`config.mk`:
```
export PLATFORM = asap7
export DESIGN_NAME = avl_stream_reader_flat
export DESIGN_NICKNAME = d
export VERILOG_FILES = /design/src/rtl/avl_stream_reader_if.sv /design/src/rtl/avl_stream_reader.sv /design/src/flat_wrapper.sv
export SDC_FILE = /design/constraint.sdc
export NUM_CORES = 1
export LEC_CHECK = 0
export BUFFER_PORTS_ARGS = -buffer_cell BUFx4_ASAP7_75t_R
export CAP_MARGIN = 25
export CORE_MARGIN = 1.5
export CORE_UTILIZATION = 58
export CORNER = BC
export CTS_CLUSTER_SIZE = 10
export DETAILED_ROUTE_END_ITERATION = 6
export PLACE_DENSITY = 0.82
export SYNTH_ARGS = -nofsm -noshare
export SYNTH_HDL_FRONTEND = slang
export SYNTH_SLANG_ARGS = --single-unit
```
`constraint.sdc`:
```
# times in ps, capacitances in fF
create_clock -name clk -period 404 [get_ports clk]
set_input_delay 0 -clock clk [delete_from_list [all_inputs] [get_ports clk]]
set_output_delay 0 -clock clk [all_outputs]
set_load 2 [all_outputs]
```
`src/rtl/avl_stream_reader_if.sv`:
```
// Avalon-style memory bus between an initiator and a word-addressed slave.
// Ports: master drives request side, slave drives ready/response side.
interface i_avl_bus;
    logic [31:0] address;
    logic [3:0]  byte_en;
    logic        read;
    logic        write;
    logic [31:0] write_data;
    logic        begin_burst_transfer;
    logic [7:0]  burst_count;
    logic        request_ready;
    logic [31:0] read_data;
    logic        read_data_valid;
    logic        resp_ready;

    modport master (
        output address, byte_en, read, write, write_data,
        output begin_burst_transfer, burst_count, resp_ready,
        input  request_ready, read_data, read_data_valid
    );

    modport slave (
        input  address, byte_en, read, write, write_data,
        input  begin_burst_transfer, burst_count, resp_ready,
        output request_ready, read_data, read_data_valid
    );
endinterface

```
`src/rtl/avl_stream_reader.sv`:
```
// Reads word_count words from base_addr over avl_m0, streams them out.
// Ports: start/base_addr/word_count in, busy/done status, out_* stream.
module avl_stream_reader #(
    parameter int MAX_OUTSTANDING = 4,
    parameter int LEN_WIDTH       = 16
) (
    input  logic                 clk,
    input  logic                 rest,
    input  logic                 start,
    input  logic [31:0]          base_addr,
    input  logic [LEN_WIDTH-1:0] word_count,
    output logic                 busy,
    output logic                 done,
    i_avl_bus.master             avl_m0,
    output logic [31:0]          out_data,
    output logic                 out_valid,
    input  logic                 out_ready
);

    localparam int AW = $clog2(MAX_OUTSTANDING);
    localparam int CW = AW + 1;

    typedef enum logic [1:0] {IDLE, RUN, FIN} state_t;

    state_t               state;
    state_t               state_nxt;
    logic [LEN_WIDTH-1:0] len;
    logic [LEN_WIDTH-1:0] issued;
    logic [LEN_WIDTH-1:0] popped;
    logic [31:0]          addr;
    logic [CW-1:0]        in_flight;
    logic [CW-1:0]        fifo_count;
    logic [AW-1:0]        wr_ptr;
    logic [AW-1:0]        rd_ptr;
    logic [31:0]          mem [MAX_OUTSTANDING];
    logic                 req_acc;
    logic                 rsp_acc;
    logic                 pop;
    logic                 fifo_full;
    logic                 credit_ok;
    logic                 read_en;
    logic                 last_pop;
    logic                 accept_start;

    assign avl_m0.write                = 1'b0;
    assign avl_m0.write_data           = 32'd0;
    assign avl_m0.byte_en              = 4'hF;
    assign avl_m0.burst_count          = 8'd1;
    assign avl_m0.begin_burst_transfer = 1'b0;

    // Credits count both reads on the bus and words parked in the FIFO,
    // so a response can never find the FIFO full.
    assign fifo_full = fifo_count == CW'(MAX_OUTSTANDING);
    assign credit_ok = ({1'b0, in_flight} + {1'b0, fifo_count})
                       < (CW+1)'(MAX_OUTSTANDING);

    // Built from registers only: once raised it cannot fall before accept,
    // since neither the credit sum nor issued moves without an accept.
    assign read_en = (state == RUN) && (issued != len) && credit_ok;

    assign avl_m0.read       = read_en;
    assign avl_m0.address    = addr;
    assign avl_m0.resp_ready = !fifo_full;

    assign req_acc  = read_en && avl_m0.request_ready;
    assign rsp_acc  = avl_m0.read_data_valid && !fifo_full;
    assign pop      = out_valid && out_ready;
    assign last_pop = pop && (popped == len - LEN_WIDTH'(1));

    assign accept_start = (state == IDLE) && start;

    assign out_valid = fifo_count != '0;
    assign out_data  = mem[rd_ptr];

    always_ff @(posedge clk or negedge rest) begin
        if (!rest) state <= IDLE;
        else       state <= state_nxt;
    end

    always_comb begin
        state_nxt = state;
        unique case (state)
            IDLE: begin
                if (start) begin
                    state_nxt = (word_count == '0) ? FIN : RUN;
                end
            end
            RUN: begin
                if (last_pop) state_nxt = FIN;
            end
            FIN:     state_nxt = IDLE;
            default: state_nxt = IDLE;
        endcase
    end

    always_comb begin
        busy = 1'b0;
        done = 1'b0;
        unique case (state)
            RUN:     busy = 1'b1;
            FIN:     done = 1'b1;
            default: ;
        endcase
    end

    always_ff @(posedge clk or negedge rest) begin
        if (!rest) begin
            len        <= '0;
            issued     <= '0;
            popped     <= '0;
            addr       <= '0;
            in_flight  <= '0;
            fifo_count <= '0;
            wr_ptr     <= '0;
            rd_ptr     <= '0;
        end else begin
            if (accept_start) begin
                len    <= word_count;
                addr   <= base_addr & 32'hFFFF_FFFC;
                issued <= '0;
                popped <= '0;
            end else begin
                if (req_acc) begin
                    addr   <= addr + 32'd4;
                    issued <= issued + LEN_WIDTH'(1);
                end
                if (pop) popped <= popped + LEN_WIDTH'(1);
            end
            in_flight  <= in_flight + CW'(req_acc) - CW'(rsp_acc);
            fifo_count <= fifo_count + CW'(rsp_acc) - CW'(pop);
            if (rsp_acc) wr_ptr <= wr_ptr + AW'(1);
            if (pop)     rd_ptr <= rd_ptr + AW'(1);
        end
    end

    always_ff @(posedge clk) begin
        if (rsp_acc) mem[wr_ptr] <= avl_m0.read_data;
    end

endmodule

```
`src/flat_wrapper.sv`:
```
// flat-port wrapper written by rule: the top's interface ports become plain ports
module avl_stream_reader_flat 
#(
    parameter int MAX_OUTSTANDING = 4,
    parameter int LEN_WIDTH       = 16
)
  (clk, rest, start, base_addr, word_count, busy, done, out_data, out_valid, out_ready, avl_m0_address, avl_m0_byte_en, avl_m0_read, avl_m0_write, avl_m0_write_data, avl_m0_begin_burst_transfer, avl_m0_burst_count, avl_m0_resp_ready, avl_m0_request_ready, avl_m0_read_data, avl_m0_read_data_valid);
  i_avl_bus avl_m0_i ();
  input  logic clk;
  input  logic rest;
  input  logic start;
  input  logic [31:0] base_addr;
  input  logic [LEN_WIDTH-1:0] word_count;
  output logic busy;
  output logic done;
  output logic [31:0] out_data;
  output logic out_valid;
  input  logic out_ready;
  output wire logic [$bits(avl_m0_i.address)-1:0] avl_m0_address;
  output wire logic [$bits(avl_m0_i.byte_en)-1:0] avl_m0_byte_en;
  output wire logic [$bits(avl_m0_i.read)-1:0] avl_m0_read;
  output wire logic [$bits(avl_m0_i.write)-1:0] avl_m0_write;
  output wire logic [$bits(avl_m0_i.write_data)-1:0] avl_m0_write_data;
  output wire logic [$bits(avl_m0_i.begin_burst_transfer)-1:0] avl_m0_begin_burst_transfer;
  output wire logic [$bits(avl_m0_i.burst_count)-1:0] avl_m0_burst_count;
  output wire logic [$bits(avl_m0_i.resp_ready)-1:0] avl_m0_resp_ready;
  input wire logic [$bits(avl_m0_i.request_ready)-1:0] avl_m0_request_ready;
  input wire logic [$bits(avl_m0_i.read_data)-1:0] avl_m0_read_data;
  input wire logic [$bits(avl_m0_i.read_data_valid)-1:0] avl_m0_read_data_valid;
  assign avl_m0_address = avl_m0_i.address;
  assign avl_m0_byte_en = avl_m0_i.byte_en;
  assign avl_m0_read = avl_m0_i.read;
  assign avl_m0_write = avl_m0_i.write;
  assign avl_m0_write_data = avl_m0_i.write_data;
  assign avl_m0_begin_burst_transfer = avl_m0_i.begin_burst_transfer;
  assign avl_m0_burst_count = avl_m0_i.burst_count;
  assign avl_m0_resp_ready = avl_m0_i.resp_ready;
  assign avl_m0_i.request_ready = avl_m0_request_ready;
  assign avl_m0_i.read_data = avl_m0_read_data;
  assign avl_m0_i.read_data_valid = avl_m0_read_data_valid;
  avl_stream_reader #(.MAX_OUTSTANDING(MAX_OUTSTANDING), .LEN_WIDTH(LEN_WIDTH)) u_core (.clk(clk), .rest(rest), .start(start), .base_addr(base_addr), .word_count(word_count), .busy(busy), .done(done), .avl_m0(avl_m0_i), .out_data(out_data), .out_valid(out_valid), .out_ready(out_ready));
endmodule
```
Yosys cells after proc, flatten, opt, wreduce, memory -nomap -nowiden. Memory sizes are Yosys's and may differ from the RTL's. Cells that the tools add are included. Widths: inputs -> output; s select.

Memories: 1. Logic and storage cells: 57. Register bits after elaboration: 92. Bits of input ports: 86. Memory bits (writable): 128.

Memory list: u_core.mem (depth 4, width 32, rd ports 1, clocked after memory_dff 0, write ports 1, line avl_stream_reader.sv:35) `logic [31:0] mem [MAX_OUTSTANDING];`.

Multiplexer cells: 14. Order comparisons: 1. Reductions and logical operators: 14. Add/subtract/negate cells: 11. Equality and inequality tests: 7.

Operator list (number): $mux 16 (4); $mux 32 (2); $add 16x1->16 const B (2); $add 32x3->32 const B (1); $eq 16x16->1 (1); $logic_not 16->1 (1); $ne 16x16->1 (1); $sub 16x1->16 const B (1); $logic_and 1x1->1 (7); $add 3x1->3 (2); $mux 2 (3); $sub 3x1->3 (2); $add 2x1->2 const B (2); $add 3x3->4 (1); $lt 4x3->1 const B (1); $mux 1 (4); $pmux 2 s2 (1); $reduce_bool 2->1 (2); $eq 3x3->1 const B (1); $reduce_bool 3->1 (1); $eq 2x1->1 const B (1); $eq 2x2->1 const B (1); $logic_not 2->1 (1); $ne 2x1->1 const B (1); other kinds (3) (3).

Depth between registers and ports, before layout. Gate-level depths: netlist of run 1.

Word-level depth: 6. Gate-level depth with buffers: 11. Depth with buffers taken out: 8.

Worst setup path after synthesis of run 1. OpenSTA, ideal clock, no wires.

Kind: register to register. Start: register u_core.len[10]. End: register u_core.in_flight[2]. Library setup time: 14.7 ps. Data required time: 389.3 ps. Stages on the path, launching flop included: 11. Arrival time: 279.5 ps. Path buffers: 2. Clock period less this slack: 294.2 ps. Slack: 109.8 ps. Cell sequence: DFFASRHQNx1 > XOR2x2 > OR4x1 > OR5x1 > OA21x2 > BUFx6f > BUFx2 > AND2x2 > FAx1 > XNOR2x2 > XNOR2x2.

Cells in the longest elaborated chain, start to end: 6.

RTL lines: start: declaration (line avl_stream_reader.sv:27) `logic [LEN_WIDTH-1:0] len;`; start signal: assignment (line avl_stream_reader.sv:118) `len <= word_count;`; $ne 16x16->1 (line avl_stream_reader.sv:59) `assign read_en = (state == RUN) && (issued != len) && credit_ok;`; $logic_and 1x1->1 (2 in series) (line avl_stream_reader.sv:59); $logic_and 1x1->1 (line avl_stream_reader.sv:65) `assign req_acc = read_en && avl_m0.request_ready;`; $add 3x1->3 (line avl_stream_reader.sv:129) `in_flight <= in_flight + CW'(req_acc) - CW'(rsp_acc);`; $sub 3x1->3 (line avl_stream_reader.sv:129); end signal: assignment (line avl_stream_reader.sv:129); end: declaration (line avl_stream_reader.sv:31) `logic [CW-1:0] in_flight;`.

No other way between the ends. A chain may end at the register's enable or synchronous reset.

Final worst setup path of run 1. Ends and elaborated chain as after synthesis.

==> out/metrics.csv, run 1 <==
metric;value;unit
fp.dieH;19.85;um
die_w;19.85;um
area_delta_synth_final;32.58;%
start_util;0.5954;
power_density;23240;nW/um2
path_clk_slew;13;ps
grt_max_degree;91;
dpl.cell_count;1568;
m2_usage;0.2391;
hold_class;primary input to register;
syn_area_per_cell;0.1300;um2
ir_drop;9.388;mV
m4_usage;0.04546;
port_buffers;150;
ys_seq_elements;218;
dp.final_hpwl;2294;um
rsz0062_at_grt;false;
cts.sinks;218;
utilization;0.7894;
grt_usage;0.1139;
ys_seq_area_frac;0.4338;
fmax;3012;MHz
switchingPower;0.001787;W
place_ws;99.97;ps
synth_flop_cell;DFFHQNx1;
hold_viol_final;0;
power_frac_seq;0.360;
cts_htree_levels;1;
intPower;0.003286;W
first_global_vias;12300;
num_vias;13930;
combPwrFrac;0.510;
remaining_drc_errors;0;
async_flop_share;0.4128;
worstPathRequired;461;ps
drv_cap;0;
final_cell_mix;BUFx2 (422), AO21x1 (246), NOR2x1 (183);
ios;201;
power_leakage;123.2;nW
slew_headroom;0.5141;
cp-start-kind;register;
fp-row-count;61;
core;276.6;um2
globalRoute.totalOverflow;0;
fin_tns_setup;0;ps
yosysUniqueCellTypes;40;
worst_pin_slew;155.5;ps
drtIter0Drc;355;
slew_viol_final;0;
ys.warnings.count;1;
worstPathArrival;389;ps
grt_pass1_wl;5968;um
end_kind;register;
switching_share;0.3522;
syn_inst;1267;
cts_tree;done;
drt-pass1-iter-count;4;
design.die.area;394.0;um2
syn-cell-area;164.7;um2
gp_congestion;0.5438;
fin_crit;332.0;ps
grt-busiest-layer;M3;
avgViaCountPerCell;6.881;
finalCritPeriodShare;0.8218;
finClkSkew;5.193;ps
stdcell_count;2025;
wire_per_inst;2.074;um
clkPwrFrac;0.129;
layout.cells.most_common;BUFx2;
antenna_cells;0;
cts-root-buf;BUFx4;
clk_path_buf_depth;3;
crit_type;register to register;
finalNetCount;1977;
totalWireLength;4200;um
critPathMaxFanout;30;
final_antenna_net_count;0;
m3_usage;0.2424;
setup_viol;0;
status;finished, final reports clean;
hold_ws;3.695;ps
setup_ws;71.99;ps
insertion_delay;73;ps
cts_inserted_buffers;26;
drive_above_1_share;0.4130;
## sequential cells by signal, indices dropped and copies added (netlist names)
signal,count
u_core.wr_ptr,2
u_core.rd_ptr,2
u_core.avl_m0.address,30
u_core.issued,16
u_core.state,2
u_core.mem,128
u_core.popped,16
u_core.len,16
u_core.in_flight,3
u_core.fifo_count,3
## layer usage
metal  vias up  wire length, um
M6           0                0
M3        1202             2150
M2        7286             1277
M1        5253                -
M5           0              192
M7           -                0
M4         193              579
## kinds of logic after synthesis
logic type / count (synthesis) / share of synthesized area
xor+xnor: 63 / 0.06135
compound gates: 322 / 0.1858
flops: 218 / 0.4338
simple gates: 412 / 0.2267
buf+inv: 246 / 0.08765
other cells: 2 / 0.0005312
fa+ha+maj: 4 / 0.004073
## Yosys cell counts, types with 2 or more instances
| library cell | instances | share of area |
|---|---|---|
| XOR2x2 | 29 | 0.028 |
| MAJx2 | 2 | 0.0016 |
| AND5x1 | 2 | 0.0014 |
| OR5x1 | 13 | 0.0092 |
| OR3x4 | 2 | 0.0016 |
| AO32x1 | 12 | 0.0085 |
| AND2x2 | 30 | 0.016 |
| FAx1 | 2 | 0.0025 |
| BUFx6f | 2 | 0.0018 |
| NAND3x1 | 2 | 0.0019 |
| OR2x2 | 15 | 0.0080 |
| AOI21x1 | 3 | 0.0021 |
| INVx1 | 125 | 0.033 |
| DFFHQNx1 | 128 | 0.23 |
| BUFx2 | 119 | 0.053 |
| OR4x1 | 24 | 0.015 |
| OA211x2 | 34 | 0.024 |
| OA21x2 | 9 | 0.0056 |
| AO21x1 | 246 | 0.13 |
| XNOR2x2 | 34 | 0.033 |
| NAND2x1 | 59 | 0.031 |
| AND4x1 | 10 | 0.0062 |
| AND3x1 | 36 | 0.019 |
| OR3x1 | 32 | 0.017 |
| OAI21x1 | 11 | 0.0078 |
| NOR2x1 | 183 | 0.097 |
| DFFASRHQNx1 | 90 | 0.21 |
## metrics by stage
step / total power (W) / cell area (um2)
4_1_cts: 0.004957 / 211.7
2_1_floorplan: 0.003632 / 170.6
5_1_grt: 0.005215 / 218.3
6_report: 0.005073 / 218.3
3_5_place_dp: 0.004110 / 181.9
3_3_place_gp: 0.004078 / 181.9
## repair_timing
action	4_1_cts	5_1_grt
gates resized for setup	0	0
setup buffers	0	0
hold buffers	326	89
endpoints found under the hold margin	281	133
## power groups by stage
stage	Combinational (W)	Clock, W	Sequential (W)
after detailed placement	0.00228	0	0.00183
after floorplan	0.00187	0	0.00176
final	0.00259	0.000657	0.00183
after global routing	0.00268	0.000684	0.00185
after CTS	0.00249	0.000657	0.00181
after global placement	0.00226	0	0.00182
## layout make-up
| cell class | instances | area [um2] |
|---|---|---|
| repair buffers | 579 | 47.01 |
| multi-input cells | 801 | 78.78 |
| tie cells | 138 | 6.036 |
| clock buffers | 42 | 6.051 |
| fillers | 1114 | 58.26 |
| well taps | 122 | 3.558 |
| inverters | 125 | 5.468 |
| flip-flops and latches | 218 | 71.44 |
## path summary, 6_finish.rpt
| kind | startpoint | slack [ps] | end | cells past startpoint |
|---|---|---|---|---|
| setup reg to reg | u_core.len[10]$_DFFE_PN0P_ | 72 | u_core.in_flight[2]$_DFF_PN0_ | 8 |
| min in group asynchronous | rest | 6 | u_core.issued[10]$_DFFE_PN0P_ | 7 |
| max in group asynchronous | rest | 342 | u_core.issued[7]$_DFFE_PN0P_ | 8 |
| hold reg to reg | u_core.mem[0][9]$_DFFE_PP_ | 50 | u_core.mem[0][9]$_DFFE_PP_ | 2 |
| hold / removal | base_addr[23] | 4 | u_core.avl_m0.address[23]$_DFFE_PN0P_ | 7 |
| setup / recovery | u_core.len[10]$_DFFE_PN0P_ | 72 | u_core.in_flight[2]$_DFF_PN0_ | 8 |
## critical path, stage by stage (launching register included)
cell and delay [ps]:
DFFASRHQNx1 60, XOR2x2 29, OR4x1 28, OR5x1 36, OA21x2 44, AND2x2 33, FAx1 20, XNOR2x2 29
XNOR2x2 20
Note: power is estimated with default switching activity, not from simulation.
==> run 2, diff against run 1 <==
clock period = 330 ps   (was 404 ps; I/O delays follow)
==> run 2 against run 1 <==
  * Clock skew up 1.8 ps
  * Clock power up 22%
  * Cell count up 0.59%
  * Setup slack worse by 46 ps
  * Largest power group unchanged
  * Highest routed layer unchanged
==> out/metrics.csv, run 2 (synthesis results as in run 1) <==
metric;value;unit;change
drtIter0Drc;409;;+15%
cp_slowest_cell;DFFASRHQNx1;;
slew_headroom;0.5012;;-0.01289
finalNetCount;1988;;+0.56%
crit_type;register to register;;
cpPeakStageDelay;61;ps;about the same
power_density;28290;nW/um2;+22%
path_clk_slew;14;ps;about the same
cts_inserted_buffers;26;;unchanged
worstPathArrival;361;ps;-28 ps
hold_class;primary input to asynchronous set/reset pin;;
ir_drop;10.80;mV;+15%
first_global_vias;12450;;+1.3%
fin_crit;304.1;ps;-27.94 ps
grt_max_degree;91;;unchanged
cp-start-kind;register;;
crit_chain;XOR2x2 > OR4x1 > OR5x1 > OAI21x1 > BUFx6f > AND2x2 > AO21x1 > AO222x2 > BUFx2;;
drt-pass1-iter-count;4;;unchanged
grt_usage;0.1120;;-0.001910
drv_cap;0;;unchanged
finalCritPeriodShare;0.9214;;+0.09963
critPathMaxFanout;31;;+3.3%
gp_congestion;0.5438;;unchanged
globalRoute.totalOverflow;0;;unchanged
hold_ws;1.504;ps;-2.191 ps
worstPathRequired;387;ps;-74 ps
nFillCells;1134;;+1.8%
hold_viol_final;0;;unchanged
wire_per_inst;2.018;um;-2.7%
dr_wl_m3;2113;um;-1.7%
drive_above_1_share;0.4167;;+0.003678
finClkSkew;6.997;ps;+1.803 ps
largest_register_ffs;128;;unchanged
die_w;19.85;um;unchanged
fp-row-count;61;;unchanged
largest-register;u_core.mem;;
power_leakage;124.4;nW;+0.94%
final_cell_mix;BUFx2 (429), AO21x1 (246), NOR2x1 (183);;
start_util;0.5954;;unchanged
ctsResizeCount;0;;unchanged
num_vias;13840;;-0.65%
wl_m4;563;um;-2.8%
dp.final_hpwl;2247;um;-2.0%
status;finished, final reports clean;;
avgViaCountPerCell;6.796;;-1.2%
dr.max_layer_used;M5;;
wl_m2;1256;um;-1.6%
fmax;3289;MHz;+9.2%
ios;201;;unchanged
layout.cells.most_common;BUFx2;;
cts_tree;done;;
area_delta_synth_final;33.30;%;
antenna_cells;0;;unchanged
end_kind;register;;
slew_viol_final;0;;unchanged
remaining_drc_errors;0;;unchanged
rsz0062_at_grt;false;;
worst_pin_slew;159.6;ps;+4.125 ps
insertion_delay;75;ps;+2 ps
fp.dieH;19.85;um;unchanged
clk_path_buf_depth;3;;unchanged
design.die.area;394.0;um2;unchanged
totalWireLength;4110;um;-2.1%
cts.sinks;218;;unchanged
fin_tns_setup;0;ps;unchanged
cts_htree_levels;1;;unchanged
final_antenna_net_count;0;;unchanged
setup_viol;0;;unchanged
port_buffers;150;;unchanged
grt_pass1_wl;5887;um;-1.4%
core;276.6;um2;unchanged
cts-root-buf;BUFx4;;
[run 2: final timing paths]
| kind | startpoint | to | slack (ps) | cells past startpoint |
|---|---|---|---|---|
| setup reg to reg | u_core.len[10]$_DFFE_PN0P_ | u_core.avl_m0.address[16]$_DFFE_PN0P_ | 26 | 9 |
| max in group asynchronous | rest | u_core.avl_m0.address[10]$_DFFE_PN0P_ | 271 | 7 |
| min in group clk | word_count[14] | u_core.len[14]$_DFFE_PN0P_ | 3 | 7 |
| hold / removal | rest | u_core.issued[10]$_DFFE_PN0P_ | 2 | 7 |
| hold reg to reg | u_core.mem[0][1]$_DFFE_PP_ | u_core.mem[0][1]$_DFFE_PP_ | 50 | 2 |
| setup / recovery | u_core.len[10]$_DFFE_PN0P_ | u_core.avl_m0.address[16]$_DFFE_PN0P_ | 26 | 9 |
[run 2: cell type report]
type	count	area (um2)	area share
clock inverters	1	0.07290	0.0003321
inverters	125	5.468	0.02491
repair buffers	590	48.19	0.2195
flip-flops and latches	218	71.44	0.3255
clock buffers	42	5.978	0.02723
multi-input cells	801	78.78	0.3589
well taps	122	3.558	0.01621
tie cells	138	6.036	0.02750
[run 2: per-stage QoR]
step	instances	area, um2	total power (W)	setup slack [ps]	util
after floorplan	1403	170.6	0.004446	35.82	-
after global placement	1574	182.7	0.005013	40.42	0.6607
after detailed placement	1574	182.7	0.005050	36.23	0.6607
after CTS	1942	212.5	0.006083	32.58	0.7682
after global routing	2037	219.5	0.006389	18.81	0.7936
final	2037	219.5	0.006210	25.93	0.7936
[run 2: routing by layer]
layer | GRT usage | vias up
M1 | - | 5276
M2 | 0.2310 | 7316
M3 | 0.2463 | 1069
M4 | 0.04317 | 183
M5 | 0.02380 | 0
M6 | 0 | 0
M7 | 0 | -
[run 2: worst max-delay path, delay by kind of cell, from the launching register on]
| kind | cells | cell delay [ps] |
|---|---|---|
| AO/OA/AOI/OAI | 3 | 56 |
| AND/OR/NAND/NOR | 3 | 95 |
| buffers and inverters | 2 | 38 |
| XOR/XNOR | 1 | 29 |
| flip-flops | 1 | 61 |
[run 2: timing repair]
item                      4_1_cts  5_1_grt
hold endpoints to repair      284      135
hold buffers                  325       95
setup buffers                   0        0
[run 2: power by group]
group          internal (W)  leakage, nW  switching [W]
clock              0.000448         5.03       0.000355
combinational       0.00185         89.5        0.00133
sequential          0.00174         29.8       0.000489
total               0.00403          124        0.00217
==> run 3, diff against run 2 <==
BUFFER_PORTS_ARGS = not set   (was -buffer_cell BUFx4_ASAP7_75t_R)
DONT_BUFFER_PORTS = 1   (was not set)
PLACE_DENSITY = 0.76   (was 0.82)
==> run 3 against run 2 <==
  * First-iteration DRC count shrank 26%
  * Hold slack better by 1.9 ps
  * Non-clock buffer count rose by 16
  * Wire length grew 5.5%
  * Utilization decreased by 1.1 points
  * Sequential power about the same
  * Die area is the same
  * Clock skew shrank 0.99 ps
  * Design area is 1.3% lower
  * Sequential share of layout area up 0.44 points
  * Largest cell class unchanged
  * Largest power group unchanged
==> out/metrics.csv, run 3 (synthesis results as in run 1) <==
metric;value;unit;change
status;finished, final reports clean;;
slew_headroom;0.3577;;-0.1434
fin_area;216.6;um2;-1.3%
first_global_vias;11430;;-8.2%
rsz0062_at_grt;false;;
start_util;0.5954;;unchanged
end_kind;register;;
fmax;3108;MHz;-5.5%
stdcell_count;2055;;+0.88%
area_delta_synth_final;31.51;%;
hold_ws;3.386;ps;+1.882 ps
drt-pass1-iter-count;4;;unchanged
cts_inserted_buffers;26;;unchanged
dr_wl_m3;2199;um;+4.1%
cts_tree;done;;
hold_viol_final;0;;unchanged
wl_m2;1309;um;+4.2%
cp-start-kind;register;;
die_w;19.85;um;unchanged
antenna_cells;0;;unchanged
final_cell_mix;BUFx2 (598), AO21x1 (246), NOR2x1 (183);;
design.die.area;394.0;um2;unchanged
critPathMaxFanout;6;;-81%
slew_viol_final;0;;unchanged
crit_type;register to register;;
dp.final_hpwl;2132;um;-5.1%
layout.cells.most_common;BUFx2;;
clk_path_buf_depth;3;;unchanged
drv_cap;0;;unchanged
final_antenna_net_count;0;;unchanged
insertion_delay;75;ps;about the same
cts_htree_levels;1;;unchanged
wl_m4;602;um;+6.9%
gp_congestion;0.5544;;+1.9%
nFillCells;1125;;-0.79%
power_leakage;121.0;nW;-2.7%
cts.sinks;218;;unchanged
hold_class;primary input to register;;
worstPathArrival;381;ps;+21 ps
finClkSkew;6.002;ps;-0.9944 ps
cts-root-buf;BUFx4;;
grt_pass1_wl;5554;um;-5.7%
avgViaCountPerCell;6.957;;+2.4%
globalRoute.totalOverflow;0;;unchanged
power_density;28080;nW/um2;-0.73%
grt_usage;0.1062;;-0.005873
worstPathRequired;389;ps;+3 ps
drive_above_1_share;0.4221;;+0.005432
placed_area;167.5;um2;-8.3%
place_ws;39.42;ps;+3.183 ps
fin_tns_setup;0;ps;unchanged
num_vias;14300;;+3.3%
port_buffers;0;;-100%
setup_ws;8.260;ps;-17.67 ps
remaining_drc_errors;0;;unchanged
drtIter0Drc;301;;-26%
grt_max_degree;131;;+44%
finalNetCount;2004;;+0.80%
wire_per_inst;2.110;um;+4.6%
setup_viol;0;;unchanged
finalCritPeriodShare;0.9750;;+0.05354
dpl.cell_count;1424;;-9.5%
worst_pin_slew;205.5;ps;+45.89 ps
core;276.6;um2;unchanged
ir_drop;11.27;mV;+4.4%
largest_register_ffs;128;;unchanged
path_clk_slew;13;ps;about the same
totalWireLength;4337;um;+5.5%
fp-row-count;61;;unchanged
fin_crit;321.7;ps;+17.67 ps
ios;201;;unchanged
largest-register;u_core.mem;;
fp.dieH;19.85;um;unchanged
[run 3: critical path, cell delays in order (launching register included)]
cell	delay (ps)
DFFASRHQNx1	58
OR5x1	42
OR4x1	33
OR3x2	33
OR5x1	48
NOR2x1	16
AO32x1	21
BUFx2	14
BUFx2	12
AO21x1	12
BUFx2	13
[run 3: routing by layer]
metal,global-route usage,share of wire,up-vias
M6,0,0,0
M4,0.04367,0.14,224
M2,0.2317,0.30,7477
M7,0,0,-
M3,0.2153,0.51,1285
M5,0.03001,0.052,0
M1,-,-,5310
[run 3: cell type report]
class / count / area [um2] / share of cell area
Tap cell: 122 / 3.558 / 0.01643
Tie cell: 138 / 6.036 / 0.02787
Clock inverter: 1 / 0.07290 / 0.0003366
Multi-Input combinational cell: 801 / 78.78 / 0.3637
Sequential cell: 218 / 71.44 / 0.3299
Clock buffer: 44 / 6.080 / 0.02807
Inverter: 125 / 5.468 / 0.02525
Timing Repair Buffer: 606 / 45.14 / 0.2084
[run 3: per-stage QoR]
stage	total power, W	util
2_1_floorplan	0.004446	-
3_3_place_gp	0.004606	0.6056
3_5_place_dp	0.004638	0.6056
4_1_cts	0.005742	0.7063
5_1_grt	0.006265	0.7830
6_report	0.006082	0.7830
[run 3: path summary, 6_finish.rpt]
| path | from | end | slack, ps | cells after the start |
|---|---|---|---|---|
| min | avl_m0_read_data[6] | u_core.mem[1][6]$_DFFE_PP_ | 3 | 7 |
| min in group asynchronous | rest | u_core.issued[15]$_DFFE_PN0P_ | 4 | 7 |
| max reg2reg | u_core.avl_m0.address[2]$_DFFE_PN0P_ | u_core.avl_m0.address[30]$_DFFE_PN0P_ | 8 | 10 |
| min reg2reg | u_core.mem[0][5]$_DFFE_PP_ | u_core.mem[0][5]$_DFFE_PP_ | 50 | 2 |
| max | u_core.avl_m0.address[2]$_DFFE_PN0P_ | u_core.avl_m0.address[30]$_DFFE_PN0P_ | 8 | 10 |
| max in group asynchronous | rest | u_core.avl_m0.address[8]$_DFFE_PN0P_ | 272 | 7 |
[run 3: what timing repair did]
action | 4_1_cts | 5_1_grt
setup buffers | 0 | 0
endpoints found under the setup margin | 0 | 0
hold endpoints to repair | 307 | 107
hold buffers | 295 | 291
[run 3: where the power goes]
part	switching (W)	total (W)	internal [W]
Sequential	0.000478	0.00221	0.00174
Combinational	0.00136	0.00306	0.00170
Clock	0.000358	0.000809	0.000451
